==> src/rtl/fifo_pkg.sv <==
// Shared definitions for the threshold FIFO: parameter legality check and
// the packed error-flag record.
package fifo_pkg;

    function automatic bit params_legal(input int depth, input int afull_thr, input int aempty_thr);
        bit pow2_ok;
        bit afull_ok;
        bit aempty_ok;
        pow2_ok   = (depth >= 32'sd2) && ((depth & (depth - 32'sd1)) == 32'sd0);
        afull_ok  = (afull_thr >= 32'sd1) && (afull_thr <= depth);
        aempty_ok = (aempty_thr >= 32'sd0) && (aempty_thr <= depth - 32'sd1);
        return pow2_ok && afull_ok && aempty_ok;
    endfunction

    typedef struct packed {
        logic ovf;
        logic unf;
    } err_flags_t;

endpackage

==> src/rtl/fifo_mem_sdp.sv <==
// Simple dual-port storage: registered write port, combinational read port.
// Contents are deliberately not reset.
module fifo_mem_sdp #(
    parameter int DATA_WIDTH = 8,
    parameter int FIFO_DEPTH = 16,
    parameter int LOG2_DEPTH = $clog2(FIFO_DEPTH)
) (
    input  logic                  clk,
    input  logic                  we,
    input  logic [LOG2_DEPTH-1:0] waddr,
    input  logic [DATA_WIDTH-1:0] wdata,
    input  logic [LOG2_DEPTH-1:0] raddr,
    output logic [DATA_WIDTH-1:0] rdata
);

    logic [DATA_WIDTH-1:0] mem_r [FIFO_DEPTH];

    // Write port
    always_ff @(posedge clk) begin
        if (we) begin
            mem_r[waddr] <= wdata;
        end else begin
            mem_r[waddr] <= mem_r[waddr];
        end
    end

    assign rdata = mem_r[raddr];

endmodule

==> src/rtl/sync_fifo_thr.sv <==
// Single-clock FWFT FIFO with programmable almost-full/empty thresholds,
// fill level, synchronous flush and sticky overflow/underflow flags.
module sync_fifo_thr
    import fifo_pkg::*;
#(
    parameter int DATA_WIDTH = 8,
    parameter int FIFO_DEPTH = 16,
    parameter int LOG2_DEPTH = $clog2(FIFO_DEPTH),
    parameter int AFULL_THR  = FIFO_DEPTH - 2,
    parameter int AEMPTY_THR = 1
) (
    input  logic                  CLKip,
    input  logic                  RSTni,
    input  logic                  FLUSHi,
    input  logic                  WEi,
    input  logic [DATA_WIDTH-1:0] DATAi,
    input  logic                  RDi,
    input  logic                  ERR_CLRi,
    output logic [DATA_WIDTH-1:0] DATAo,
    output logic                  FULLo,
    output logic                  EMPTYo,
    output logic                  AFULLo,
    output logic                  AEMPTYo,
    output logic [LOG2_DEPTH:0]   LEVELo,
    output logic                  OVFo,
    output logic                  UNFo
);

    typedef logic [LOG2_DEPTH:0]   level_t;
    typedef logic [LOG2_DEPTH-1:0] ptr_t;

    localparam level_t DEPTH_L   = level_t'(FIFO_DEPTH);
    localparam level_t AFULL_L   = level_t'(AFULL_THR);
    localparam level_t AEMPTY_L  = level_t'(AEMPTY_THR);
    localparam level_t LEVEL_ONE = level_t'(1'b1);
    localparam ptr_t   PTR_ONE   = ptr_t'(1'b1);

    if (!params_legal(FIFO_DEPTH, AFULL_THR, AEMPTY_THR)) begin : g_bad_params
        $error("sync_fifo_thr: illegal FIFO_DEPTH/AFULL_THR/AEMPTY_THR");
    end

    ptr_t       wr_ptr_r;
    ptr_t       rd_ptr_r;
    level_t     level_r;
    err_flags_t err_r;

    logic full_s;
    logic empty_s;
    logic wr_acc_s;
    logic rd_acc_s;
    logic ovf_set_s;
    logic unf_set_s;
    logic mem_we_s;

    assign full_s  = (level_r == DEPTH_L);
    assign empty_s = (level_r == level_t'(1'b0));

    // Flush blocks all traffic and error detection in its cycle
    assign wr_acc_s  = WEi & (~full_s | RDi) & ~FLUSHi;
    assign rd_acc_s  = RDi & ~empty_s & ~FLUSHi;
    assign ovf_set_s = WEi & full_s & ~RDi & ~FLUSHi;
    assign unf_set_s = RDi & empty_s & ~FLUSHi;
    assign mem_we_s  = wr_acc_s & RSTni;

    // Pointer, level and sticky error state
    always_ff @(posedge CLKip) begin
        if (!RSTni) begin
            wr_ptr_r <= ptr_t'(1'b0);
            rd_ptr_r <= ptr_t'(1'b0);
            level_r  <= level_t'(1'b0);
            err_r    <= '{ovf: 1'b0, unf: 1'b0};
        end else if (FLUSHi) begin
            wr_ptr_r <= ptr_t'(1'b0);
            rd_ptr_r <= ptr_t'(1'b0);
            level_r  <= level_t'(1'b0);
            err_r.ovf <= err_r.ovf & ~ERR_CLRi;
            err_r.unf <= err_r.unf & ~ERR_CLRi;
        end else begin
            if (wr_acc_s) begin
                wr_ptr_r <= wr_ptr_r + PTR_ONE;
            end else begin
                wr_ptr_r <= wr_ptr_r;
            end
            if (rd_acc_s) begin
                rd_ptr_r <= rd_ptr_r + PTR_ONE;
            end else begin
                rd_ptr_r <= rd_ptr_r;
            end
            case ({wr_acc_s, rd_acc_s})
                2'b10:   level_r <= level_r + LEVEL_ONE;
                2'b01:   level_r <= level_r - LEVEL_ONE;
                default: level_r <= level_r;
            endcase
            // A new error event outranks a simultaneous clear
            err_r.ovf <= ovf_set_s | (err_r.ovf & ~ERR_CLRi);
            err_r.unf <= unf_set_s | (err_r.unf & ~ERR_CLRi);
        end
    end

    fifo_mem_sdp #(
        .DATA_WIDTH (DATA_WIDTH),
        .FIFO_DEPTH (FIFO_DEPTH),
        .LOG2_DEPTH (LOG2_DEPTH)
    ) u_mem (
        .clk   (CLKip),
        .we    (mem_we_s),
        .waddr (wr_ptr_r),
        .wdata (DATAi),
        .raddr (rd_ptr_r),
        .rdata (DATAo)
    );

    assign FULLo   = full_s;
    assign EMPTYo  = empty_s;
    assign AFULLo  = (level_r >= AFULL_L);
    assign AEMPTYo = (level_r <= AEMPTY_L);
    assign LEVELo  = level_r;
    assign OVFo    = err_r.ovf;
    assign UNFo    = err_r.unf;

endmodule

==> config.mk <==
export PLATFORM = ihp-sg13g2
export DESIGN_NAME = sync_fifo_thr
export DESIGN_NICKNAME = d
export VERILOG_FILES = /design/src/rtl/fifo_pkg.sv /design/src/rtl/fifo_mem_sdp.sv /design/src/rtl/sync_fifo_thr.sv
export SDC_FILE = /design/constraint.sdc
export NUM_CORES = 1
export LEC_CHECK = 0
export BUFFER_PORTS_ARGS = -buffer_cell sg13g2_buf_2
export CORE_MARGIN = 20
export CORE_UTILIZATION = 55
export DETAILED_ROUTE_END_ITERATION = 10
export PLACE_DENSITY = 0.75
export SYNTH_ARGS = -nofsm -noshare
export SYNTH_HDL_FRONTEND = slang
export SYNTH_SLANG_ARGS = --single-unit
==> constraint.sdc <==
create_clock -name CLKip -period 1.72 [get_ports CLKip]
set_input_delay 0.43 -clock CLKip [delete_from_list [all_inputs] [get_ports CLKip]]
set_output_delay 0.43 -clock CLKip [all_outputs]
set_load 0.01 [all_outputs]
==> impl_metrics.tcl, run 1 <==
set metrics [dict create \
    worstSetupStartpointType "flop" \
    rsz0062_at_grt "true" \
    yosysSeqAreaShare 0.565 \
    cellLeakagePower_nw 539 \
    placed_cells 674 \
    die_y_um 192 \
    root_buffer "buf_8" \
    grt_pass1_wl_mm 33.9 \
    h-tree-depth 5 \
    clock_sinks 147 \
    antenna_found_initial 0 \
    drv_cap 0 \
    syn_avg_cell_area_um2 26.1 \
    io_buffers 32 \
    drc_errors 0 \
    ctsLongestPathBuffers 3 \
    finalMaxSlewViolations 0 \
    layout.cells.non_filler 739 \
    period_needed_ps 1770 \
    grt_util_metal4 0 \
    synth_area_mm2 0.0128 \
    clock_latency_ps 370 \
    worst_slack_ps -55.0 \
    cp_max_fo 7 \
    fill_cells 865 \
    hold_slack_ps 263 \
    ff_latch_area_mm2 0.00720 \
    floorplan.rows 39 \
    hold_violations 0 \
    syn_inst 488 \
    final_common_cell "tiehi" \
    final_cell_mix "tiehi (147), dfrbpq_1 (145), mux2_1 (130)" \
    routed_wirelength_mm 22.5 \
    routed_via_density 5.93 \
    setup_viol_count_final 5 \
    post-place-ws_ps 17.6 \
    multiInputGateArea_mm2 0.00491 \
    drv_fanout 1 \
    relSlewSlack 0.841 \
    place.gp.congestion 0.522 \
    violations "max-fanout violations, negative setup slack" \
    place_area_mm2 0.0141 \
    start_util 0.571 \
    layout-drive-gt1-share 0.152 \
    insertedDiodeCount 0 \
    grt_max_degree 17 \
    place_hpwl_mm 15.8 \
    grt_use_total 0.0828 \
    dr.pass1.iters 4 \
    num_vias 4379 \
    tightest_slew_ps 398 \
    hold_path_class "in -> reg" \
    final_area_mm2 0.0159 \
    p_per_area_mw_per_mm2 577 \
    worst-setup-path-type "reg -> out" \
    grt_use_metal2 0.213 \
    clk_pin_slew_worst_paths_ps 30 \
    yosysWarnings 1 \
    wl_per_cell_um 30.4 \
    coreArea_mm2 0.0224 \
    tritoncts "done" \
    taps 0 \
    ir_worst_vdd_uv 4800 \
    arrival_ps 1340 \
    required_ps 1290 \
    grt_pass1_vias 4715 \
    grtUsagemetal3 0.128 \
    die_area_mm2 0.0370 \
    postRouteAntennaNets 0 \
    synth_cell_types 29 \
    fin_crit_sh 1.03 \
    cts_inserted_buffers 49 \
    ys_seq_elements 147 \
    overflow 0 \
    crit_path_end_kind "output pin" \
    fin_nets 742 \
    die_w_um 192 \
    drtIter0Drc 203 \
    gr-max-usage-layer "Metal2" \
    max_freq_mhz 563 \
    fin_worst_skew_ps 5.27 \
    ios 33 \
    area_growth_pct 24.7 \
    status "finished, violations left" \
    setup-tns-final_ps -129 \
]
[area by class of cell]
class | count | area share
Sequential cell | 147 | 0.453
Multi-Input combinational cell | 280 | 0.308
Clock buffer | 49 | 0.0945
Timing Repair Buffer | 96 | 0.0704
Tie cell | 147 | 0.0670
Clock inverter | 13 | 0.00445
Inverter | 7 | 0.00239
[worst max-delay path, cell delays in order (launching register included)]
cell and delay, ps:
dfrbpq_2 270, buf_16 130, mux4_1 260, mux4_1 220
buf_2 100
[registers in the layout, indices dropped and copies added (netlist names), named ones only]
name,flops
UNFo,1
LEVELo,5
wr_ptr_r,4
u_mem.mem_r,128
rd_ptr_r,4
OVFo,1
[report_power, final]
group	internal, mW	switching (mW)
clock network	2.78	1.24
registers	4.78	0.0427
logic	0.181	0.169
total	7.73	1.45
[synthesized netlist by cell type, drive strengths merged]
master    n  area (um2)
and4      3        43.5
or2       3        27.2
mux4     40        1520
a22oi     2        21.7
mux2    130        2360
a21oi     8        72.6
inv       7        38.1
nor2     28         203
xor2      7         102
nor4      3        43.5
o21ai     3        27.2
dfrbpq  147        7200
nand4     2        21.8
nand2b    5        45.4
nand2    20         145
nor2b     5        45.4
tiehi     1        7.26
and2      6        54.4
xnor2     3        43.5
buf      53         606
nand3b    1        12.7
nor3      6        61.7
nand3     4        36.3
a221oi    1        14.5
[layer usage]
| metal | vias up | share of wire | wire [um] |
|---|---|---|---|
| Metal4 | 0 | 0.013 | 303 |
| Metal5 | - | 0 | 0 |
| Metal3 | 59 | 0.43 | 9560 |
| Metal1 | 2252 | - | - |
| Metal2 | 2068 | 0.56 | 12600 |
[path summary, 6_finish.rpt]
kind / endpoint / startpoint / slack [ps] / depth (start not counted)
hold reg to reg: u_mem.mem_r[4][4] / u_mem.mem_r[4][4] / 310 / 1
hold / removal: u_mem.mem_r[15][6] / DATAi[6] / 260 / 2
setup / recovery: DATAo[3] / flop / -50 / 4
setup reg to reg: u_mem.mem_r[14][6] / LEVELo[2] / 250 / 6
[cell families after synthesis]
logic type	Yosys count	share of synthesized area
other cells	1	0.000569
mux	170	0.304
simple gates	86	0.0580
buf+inv	60	0.0505
flops	147	0.565
compound gates	14	0.0107
xor+xnor	10	0.0114
[metrics by stage]
step / util / total power, mW
after global placement: 0.631 / 5.18
after floorplan: - / 5.08
final: 0.712 / 9.18
after CTS: 0.707 / 9.20
after global routing: 0.712 / 9.42
after detailed placement: 0.631 / 5.20
[timing repair]
action / CTS / global route
setup endpoints to repair: 9 / 9
hold buffers: 0 / 0
pin swaps: 0 / 1
gates cloned: 0 / 0
setup buffers: 0 / 3
gates resized for setup: 23 / 4
No activity file was read; power rests on OpenSTA's default activity.
==> inputs of run 2 (changes only) <==
--- a/config.mk
+++ b/config.mk
@@ -7,9 +7,9 @@
 export LEC_CHECK = 0
 export BUFFER_PORTS_ARGS = -buffer_cell sg13g2_buf_2
 export CORE_MARGIN = 20
-export CORE_UTILIZATION = 55
+export CORE_UTILIZATION = 50
 export DETAILED_ROUTE_END_ITERATION = 10
-export PLACE_DENSITY = 0.75
+export PLACE_DENSITY = 0.7
 export SYNTH_ARGS = -nofsm -noshare
 export SYNTH_HDL_FRONTEND = slang
 export SYNTH_SLANG_ARGS = --single-unit
==> constraint.sdc (replaced) <==
create_clock -name CLKip -period 2.1 [get_ports CLKip]
set_input_delay 0.525 -clock CLKip [delete_from_list [all_inputs] [get_ports CLKip]]
set_output_delay 0.525 -clock CLKip [all_outputs]
set_load 0.01 [all_outputs]
==> impl_metrics.tcl, run 2 (synthesized netlist as in run 1, its figures left out) <==
set metrics [dict create \
    status "finished, violations left" \
    violations "max-fanout violations" \
    floorplan.rows 41 \
    insertedDiodeCount 0 \
    cts_inserted_buffers 49 \
    area_growth_pct 21.5 \
    crit_path_end_kind "output pin" \
    gr-max-usage-layer "Metal2" \
    grtUsagemetal3 0.123 \
    overflow 0 \
    finalMaxSlewViolations 0 \
    rr_worst_depth 6 \
    die_area_mm2 0.0399 \
    fin_worst_skew_ps 9.57 \
    wl_metal2_mm 12.0 \
    ctsLongestPathBuffers 3 \
    routed-wl-metal4_um 433 \
    rsz0062_at_grt "false" \
    drv_cap 0 \
    fin_crit_sh 0.922 \
    place.gp.congestion 0.501 \
    hold_path_class "reg -> reg" \
    routed_wirelength_mm 22.2 \
    die_y_um 200 \
    cp_max_fo 8 \
    layout-drive-gt1-share 0.136 \
    whs_path_depth 1 \
    worstSetupStartpointType "flop" \
    grt_max_degree 17 \
    place_hpwl_mm 15.8 \
    final_cell_mix "tiehi (147), dfrbpq_1 (145), mux2_1 (130)" \
    dr.pass1.iters 4 \
    final_area_mm2 0.0155 \
    max_stage_delay_ps 270 \
    final_common_cell "tiehi" \
    p_per_area_mw_per_mm2 484 \
    period_needed_ps 1940 \
    root_buffer "buf_8" \
    clk_pin_slew_worst_paths_ps 20 \
    rr_startpoint "LEVELo[1]" \
    taps 0 \
    clock_latency_ps 370 \
    ir_worst_vdd_uv 7680 \
    arrival_ps 1410 \
    worstPathCellList "buf_4 -> mux4_1 -> mux4_1 -> buf_2" \
    grt_pass1_vias 4581 \
    io_buffers 32 \
    slowest_stage "dfrbpq_2" \
    cts_hold_buf 0 \
    r2r_end "u_mem.mem_r[7][3]" \
    start_util 0.517 \
    cellLeakagePower_nw 688 \
    fin_nets 723 \
    die_w_um 200 \
    tritoncts "done" \
    num_vias 4191 \
    largest_reg_flops 128 \
    antenna_found_initial 0 \
    grt_use_metal2 0.191 \
    finalPower_mw 7.50 \
    ios 33 \
    routed_via_density 5.82 \
    worst-setup-path-type "reg -> out" \
    clock_sinks 147 \
    h-tree-depth 5 \
    hp-start "u_mem.mem_r[11][1]" \
    layout.cells.non_filler 720 \
    critPathTopFamily "multiplexers" \
    drc_errors 0 \
    setup-tns-final_ps 0 \
    grt_util_metal4 0.000449 \
    grt_pass1_wl_mm 33.6 \
    place_area_mm2 0.0139 \
    placed_cells 658 \
    coreArea_mm2 0.0247 \
    grt_use_total 0.0769 \
    regMostFlops "u_mem.mem_r" \
    cts_setup_buffers 0 \
    wl_per_cell_um 30.8 \
    drtIter0Drc 164 \
    drv_fanout 1 \
    max_freq_mhz 516 \
    setup_viol_count_final 0 \
    hold_violations 0 \
    rrSetupSlack_ps 450 \
    hold_end "u_mem.mem_r[11][1]" \
    postRouteAntennaNets 0 \
    crit_path_frequent_cell "mux4_1" \
    wl_metal3_mm 9.69 \
    relSlewSlack 0.805 \
    tightest_slew_ps 488 \
    required_ps 1570 \
    path_buf_inv 2 \
]
run 2: worst max path at each step:
stage,from,slack (ps),to,cells past startpoint
2_1_floorplan,flop,560,DATAo[0],4
3_3_place_gp,RDi,300,u_mem.mem_r[14][7],5
3_5_place_dp,FLUSHi,280,u_mem.mem_r[9][2],7
4_1_cts,flop,10,DATAo[7],4
5_1_grt,flop,90,DATAo[0],4
6_report,flop,160,DATAo[0],4
run 2: stage by stage:
stage	hold slack, ps	util	worst slack (ps)
5_1_grt	320	0.628	92.5
3_5_place_dp	309	0.563	282
2_1_floorplan	299	-	565
6_report	313	0.628	163
3_3_place_gp	301	0.563	299
4_1_cts	318	0.627	10.4
run 2: power breakdown:
group	internal [mW]	switching [mW]
Combinational	0.146	0.140
Clock	2.28	0.992
Sequential	3.91	0.0354
Total	6.33	1.17
run 2: final cells by class:
type / instances / area, um2
clock buffers: 49 / 1500
clock inverters: 13 / 70.8
fillers: 1143 / 9200
inverters: 7 / 38.1
multi-input cells: 280 / 4900
flip-flops and latches: 147 / 7200
tie cells: 147 / 1070
repair buffers: 77 / 711
run 2: routing by layer:
metal / share of wire / vias to the layer above
Metal3: 0.44 / 59
Metal1: - / 2212
Metal4: 0.020 / 0
Metal2: 0.54 / 1920
Metal5: 0 / -
run 2: timing repair:
action,4_1_cts,5_1_grt
cloned,0,0
gates resized for setup,4,3
setup endpoints to repair,3,8
==> inputs of run 3 (changes only) <==
--- a/config.mk
+++ b/config.mk
@@ -5,11 +5,12 @@
 export SDC_FILE = /design/constraint.sdc
 export NUM_CORES = 1
 export LEC_CHECK = 0
+export ABC_AREA = 1
 export BUFFER_PORTS_ARGS = -buffer_cell sg13g2_buf_2
 export CORE_MARGIN = 20
 export CORE_UTILIZATION = 50
 export DETAILED_ROUTE_END_ITERATION = 10
-export PLACE_DENSITY = 0.7
+export PLACE_DENSITY = 0.69
 export SYNTH_ARGS = -nofsm -noshare
 export SYNTH_HDL_FRONTEND = slang
 export SYNTH_SLANG_ARGS = --single-unit
==> impl_metrics.tcl, run 3 <==
set metrics [dict create \
    status "finished, violations left" \
    violations "max-fanout violations" \
    ys_seq_elements 147 \
    io_buffers 32 \
    grt_use_metal2 0.193 \
    clk_pin_slew_worst_paths_ps 20 \
    drtIter0Drc 262 \
    fin_worst_skew_ps 7.12 \
    dr.pass1.iters 4 \
    synth_top_cell_area_share 0.550 \
    cts_inserted_buffers 49 \
    largest_reg_flops 128 \
    floorplan.rows 42 \
    arrival_ps 1450 \
    period_needed_ps 1980 \
    whs_path_depth 2 \
    drv_fanout 1 \
    worstSetupStartpointType "flop" \
    worstPathCellList "inv_2 -> buf_2 -> buf_2 -> nand2_1 -> nand3_1 -> and2_1 -> a21oi_1 -> a22oi_1 -> buf_2" \
    grtUsagemetal3 0.121 \
    p_per_area_mw_per_mm2 457 \
    grt_pass1_wl_mm 37.1 \
    yosys.area.top_type "dfrbpq_1" \
    fin_crit_sh 0.942 \
    syn_avg_cell_area_um2 15.5 \
    place.gp.congestion 0.493 \
    finalPower_mw 7.37 \
    wl_per_cell_um 20.9 \
    insertedDiodeCount 0 \
    area_growth_pct 23.3 \
    hold_path_class "reg -> reg" \
    yosysWarnings 1 \
    routed-wl-metal4_um 825 \
    setup-tns-final_ps 0 \
    syn_inst 846 \
    rsz0062_at_grt "false" \
    h-tree-depth 5 \
    clock_latency_ps 370 \
    clock_sinks 147 \
    final_cell_mix "nand2_1 (175), o21ai_1 (171), tiehi (147)" \
    rr_worst_depth 8 \
    die_w_um 202 \
    worst_slack_ps 121 \
    die_y_um 202 \
    required_ps 1570 \
    cellLeakagePower_nw 670 \
    grt_use_total 0.0765 \
    final_common_cell "nand2_1" \
    slowest_stage "dfrbpq_2" \
    wl_metal2_mm 12.4 \
    place_hpwl_mm 17.6 \
    max_freq_mhz 505 \
    hold_violations 0 \
    gr-max-usage-layer "Metal2" \
    finalMaxSlewViolations 0 \
    synth_area_mm2 0.0131 \
    grt_max_degree 17 \
    drv_cap 0 \
    ys.flop_type "dfrbpq_1" \
    regMostFlops "u_mem.mem_r" \
    root_buffer "buf_8" \
    overflow 0 \
    routed_wirelength_mm 23.2 \
    critPathTopFamily "buffers and inverters" \
    layout-drive-gt1-share 0.115 \
    coreArea_mm2 0.0256 \
    max_stage_delay_ps 210 \
    tritoncts "done" \
    final_util 0.630 \
    drc_errors 0 \
    crit_path_frequent_cell "buf_2" \
    ios 33 \
    crit_path_end_kind "output pin" \
    synth_most_common_cell "nand2_1" \
    grt_pass1_vias 6007 \
    synthTopCellsByCount "nand2_1 (175), o21ai_1 (171), dfrbpq_1 (147)" \
    synth_area_leaders "dfrbpq_1 (55%), o21ai_1 (12%), nand2_1 (9.7%), nand3_1 (4.9%), a21oi_1 (3.6%)" \
    routed_via_density 5.43 \
    relSlewSlack 0.867 \
    num_vias 6044 \
    grt_util_metal4 0.000215 \
    fin_nets 1116 \
    postRouteAntennaNets 0 \
    worst-setup-path-type "reg -> out" \
    antenna_found_initial 0 \
    crit_cells 9 \
    start_util 0.511 \
    synth_cell_types 26 \
    tightest_slew_ps 334 \
    ir_worst_vdd_uv 10800 \
    taps 0 \
    cp_max_fo 8 \
    ctsLongestPathBuffers 3 \
    wl_metal3_mm 9.92 \
    die_area_mm2 0.0407 \
    path_buf_inv 4 \
    yosysSeqAreaShare 0.550 \
    setup_viol_count_final 0 \
    post-place-ws_ps 196 \
]
## run 3: changes by cell type after synthesis, moves of 15 or more
cell      delta
o21ai_1    +168
nand2_1    +155
mux2_1     -130
nand3_1     +67
inv_1       +61
a21oi_1     +44
mux4_1      -40
nand2b_1    +15
## run 3: area by class of cell
| type | instances | area, um2 |
|---|---|---|
| clock inverters | 13 | 70.8 |
| clock buffers | 49 | 1500 |
| fillers | 1376 | 9470 |
| tie cells | 147 | 1070 |
| multi-input cells | 565 | 4860 |
| inverters | 70 | 399 |
| flip-flops and latches | 147 | 7200 |
| repair buffers | 122 | 1040 |
## run 3: worst min-delay path: cells and delay by family, from the launching register on
kind	cells	cell delay, ps
AO/OA/AOI/OAI	1	40
flip-flops	1	170
AND/OR/NAND/NOR	1	40
## run 3: timing repair
action,4_1_cts,5_1_grt
endpoints found under the setup margin,8,8
setup buffers,0,0
hold buffers,0,0
gates resized for setup,4,12
hold endpoints to repair,0,0
## run 3: path summary, 6_finish.rpt
path / start / slack, ps / end
worst min-delay path: u_mem.mem_r[12][6] / 290 / u_mem.mem_r[12][6]
worst max-delay path: flop / 120 / DATAo[4]
worst min register to register: u_mem.mem_r[12][6] / 290 / u_mem.mem_r[12][6]
worst max register to register: LEVELo[1] / 510 / u_mem.mem_r[4][0]
## run 3: cells by family after synthesis
group / Yosys count / synth area share
other cells: 1 / 0.000554
flops: 147 / 0.550
buf+inv: 133 / 0.0783
simple gates: 339 / 0.214
compound gates: 226 / 0.157
## run 3: stage by stage
step / instance area [um2] / cells / hold slack, ps
2_1_floorplan: 14200 / 992 / 266
3_3_place_gp: 14500 / 1051 / 275
3_5_place_dp: 14500 / 1051 / 279
4_1_cts: 16100 / 1113 / 287
5_1_grt: 16100 / 1113 / 302
6_report: 16100 / 1113 / 286
## run 3: where the power goes
group	internal (mW)	total [mW]	switching [mW]
clock	2.27	3.24	0.968
sequential	3.88	3.90	0.0235
combinational	0.0781	0.228	0.150
## run 3: metal layers
layer   up-vias  share of wire
Metal3      120           0.43
Metal1     3290              -
Metal5        -         0.0017
Metal2     2632           0.54
Metal4        2          0.036
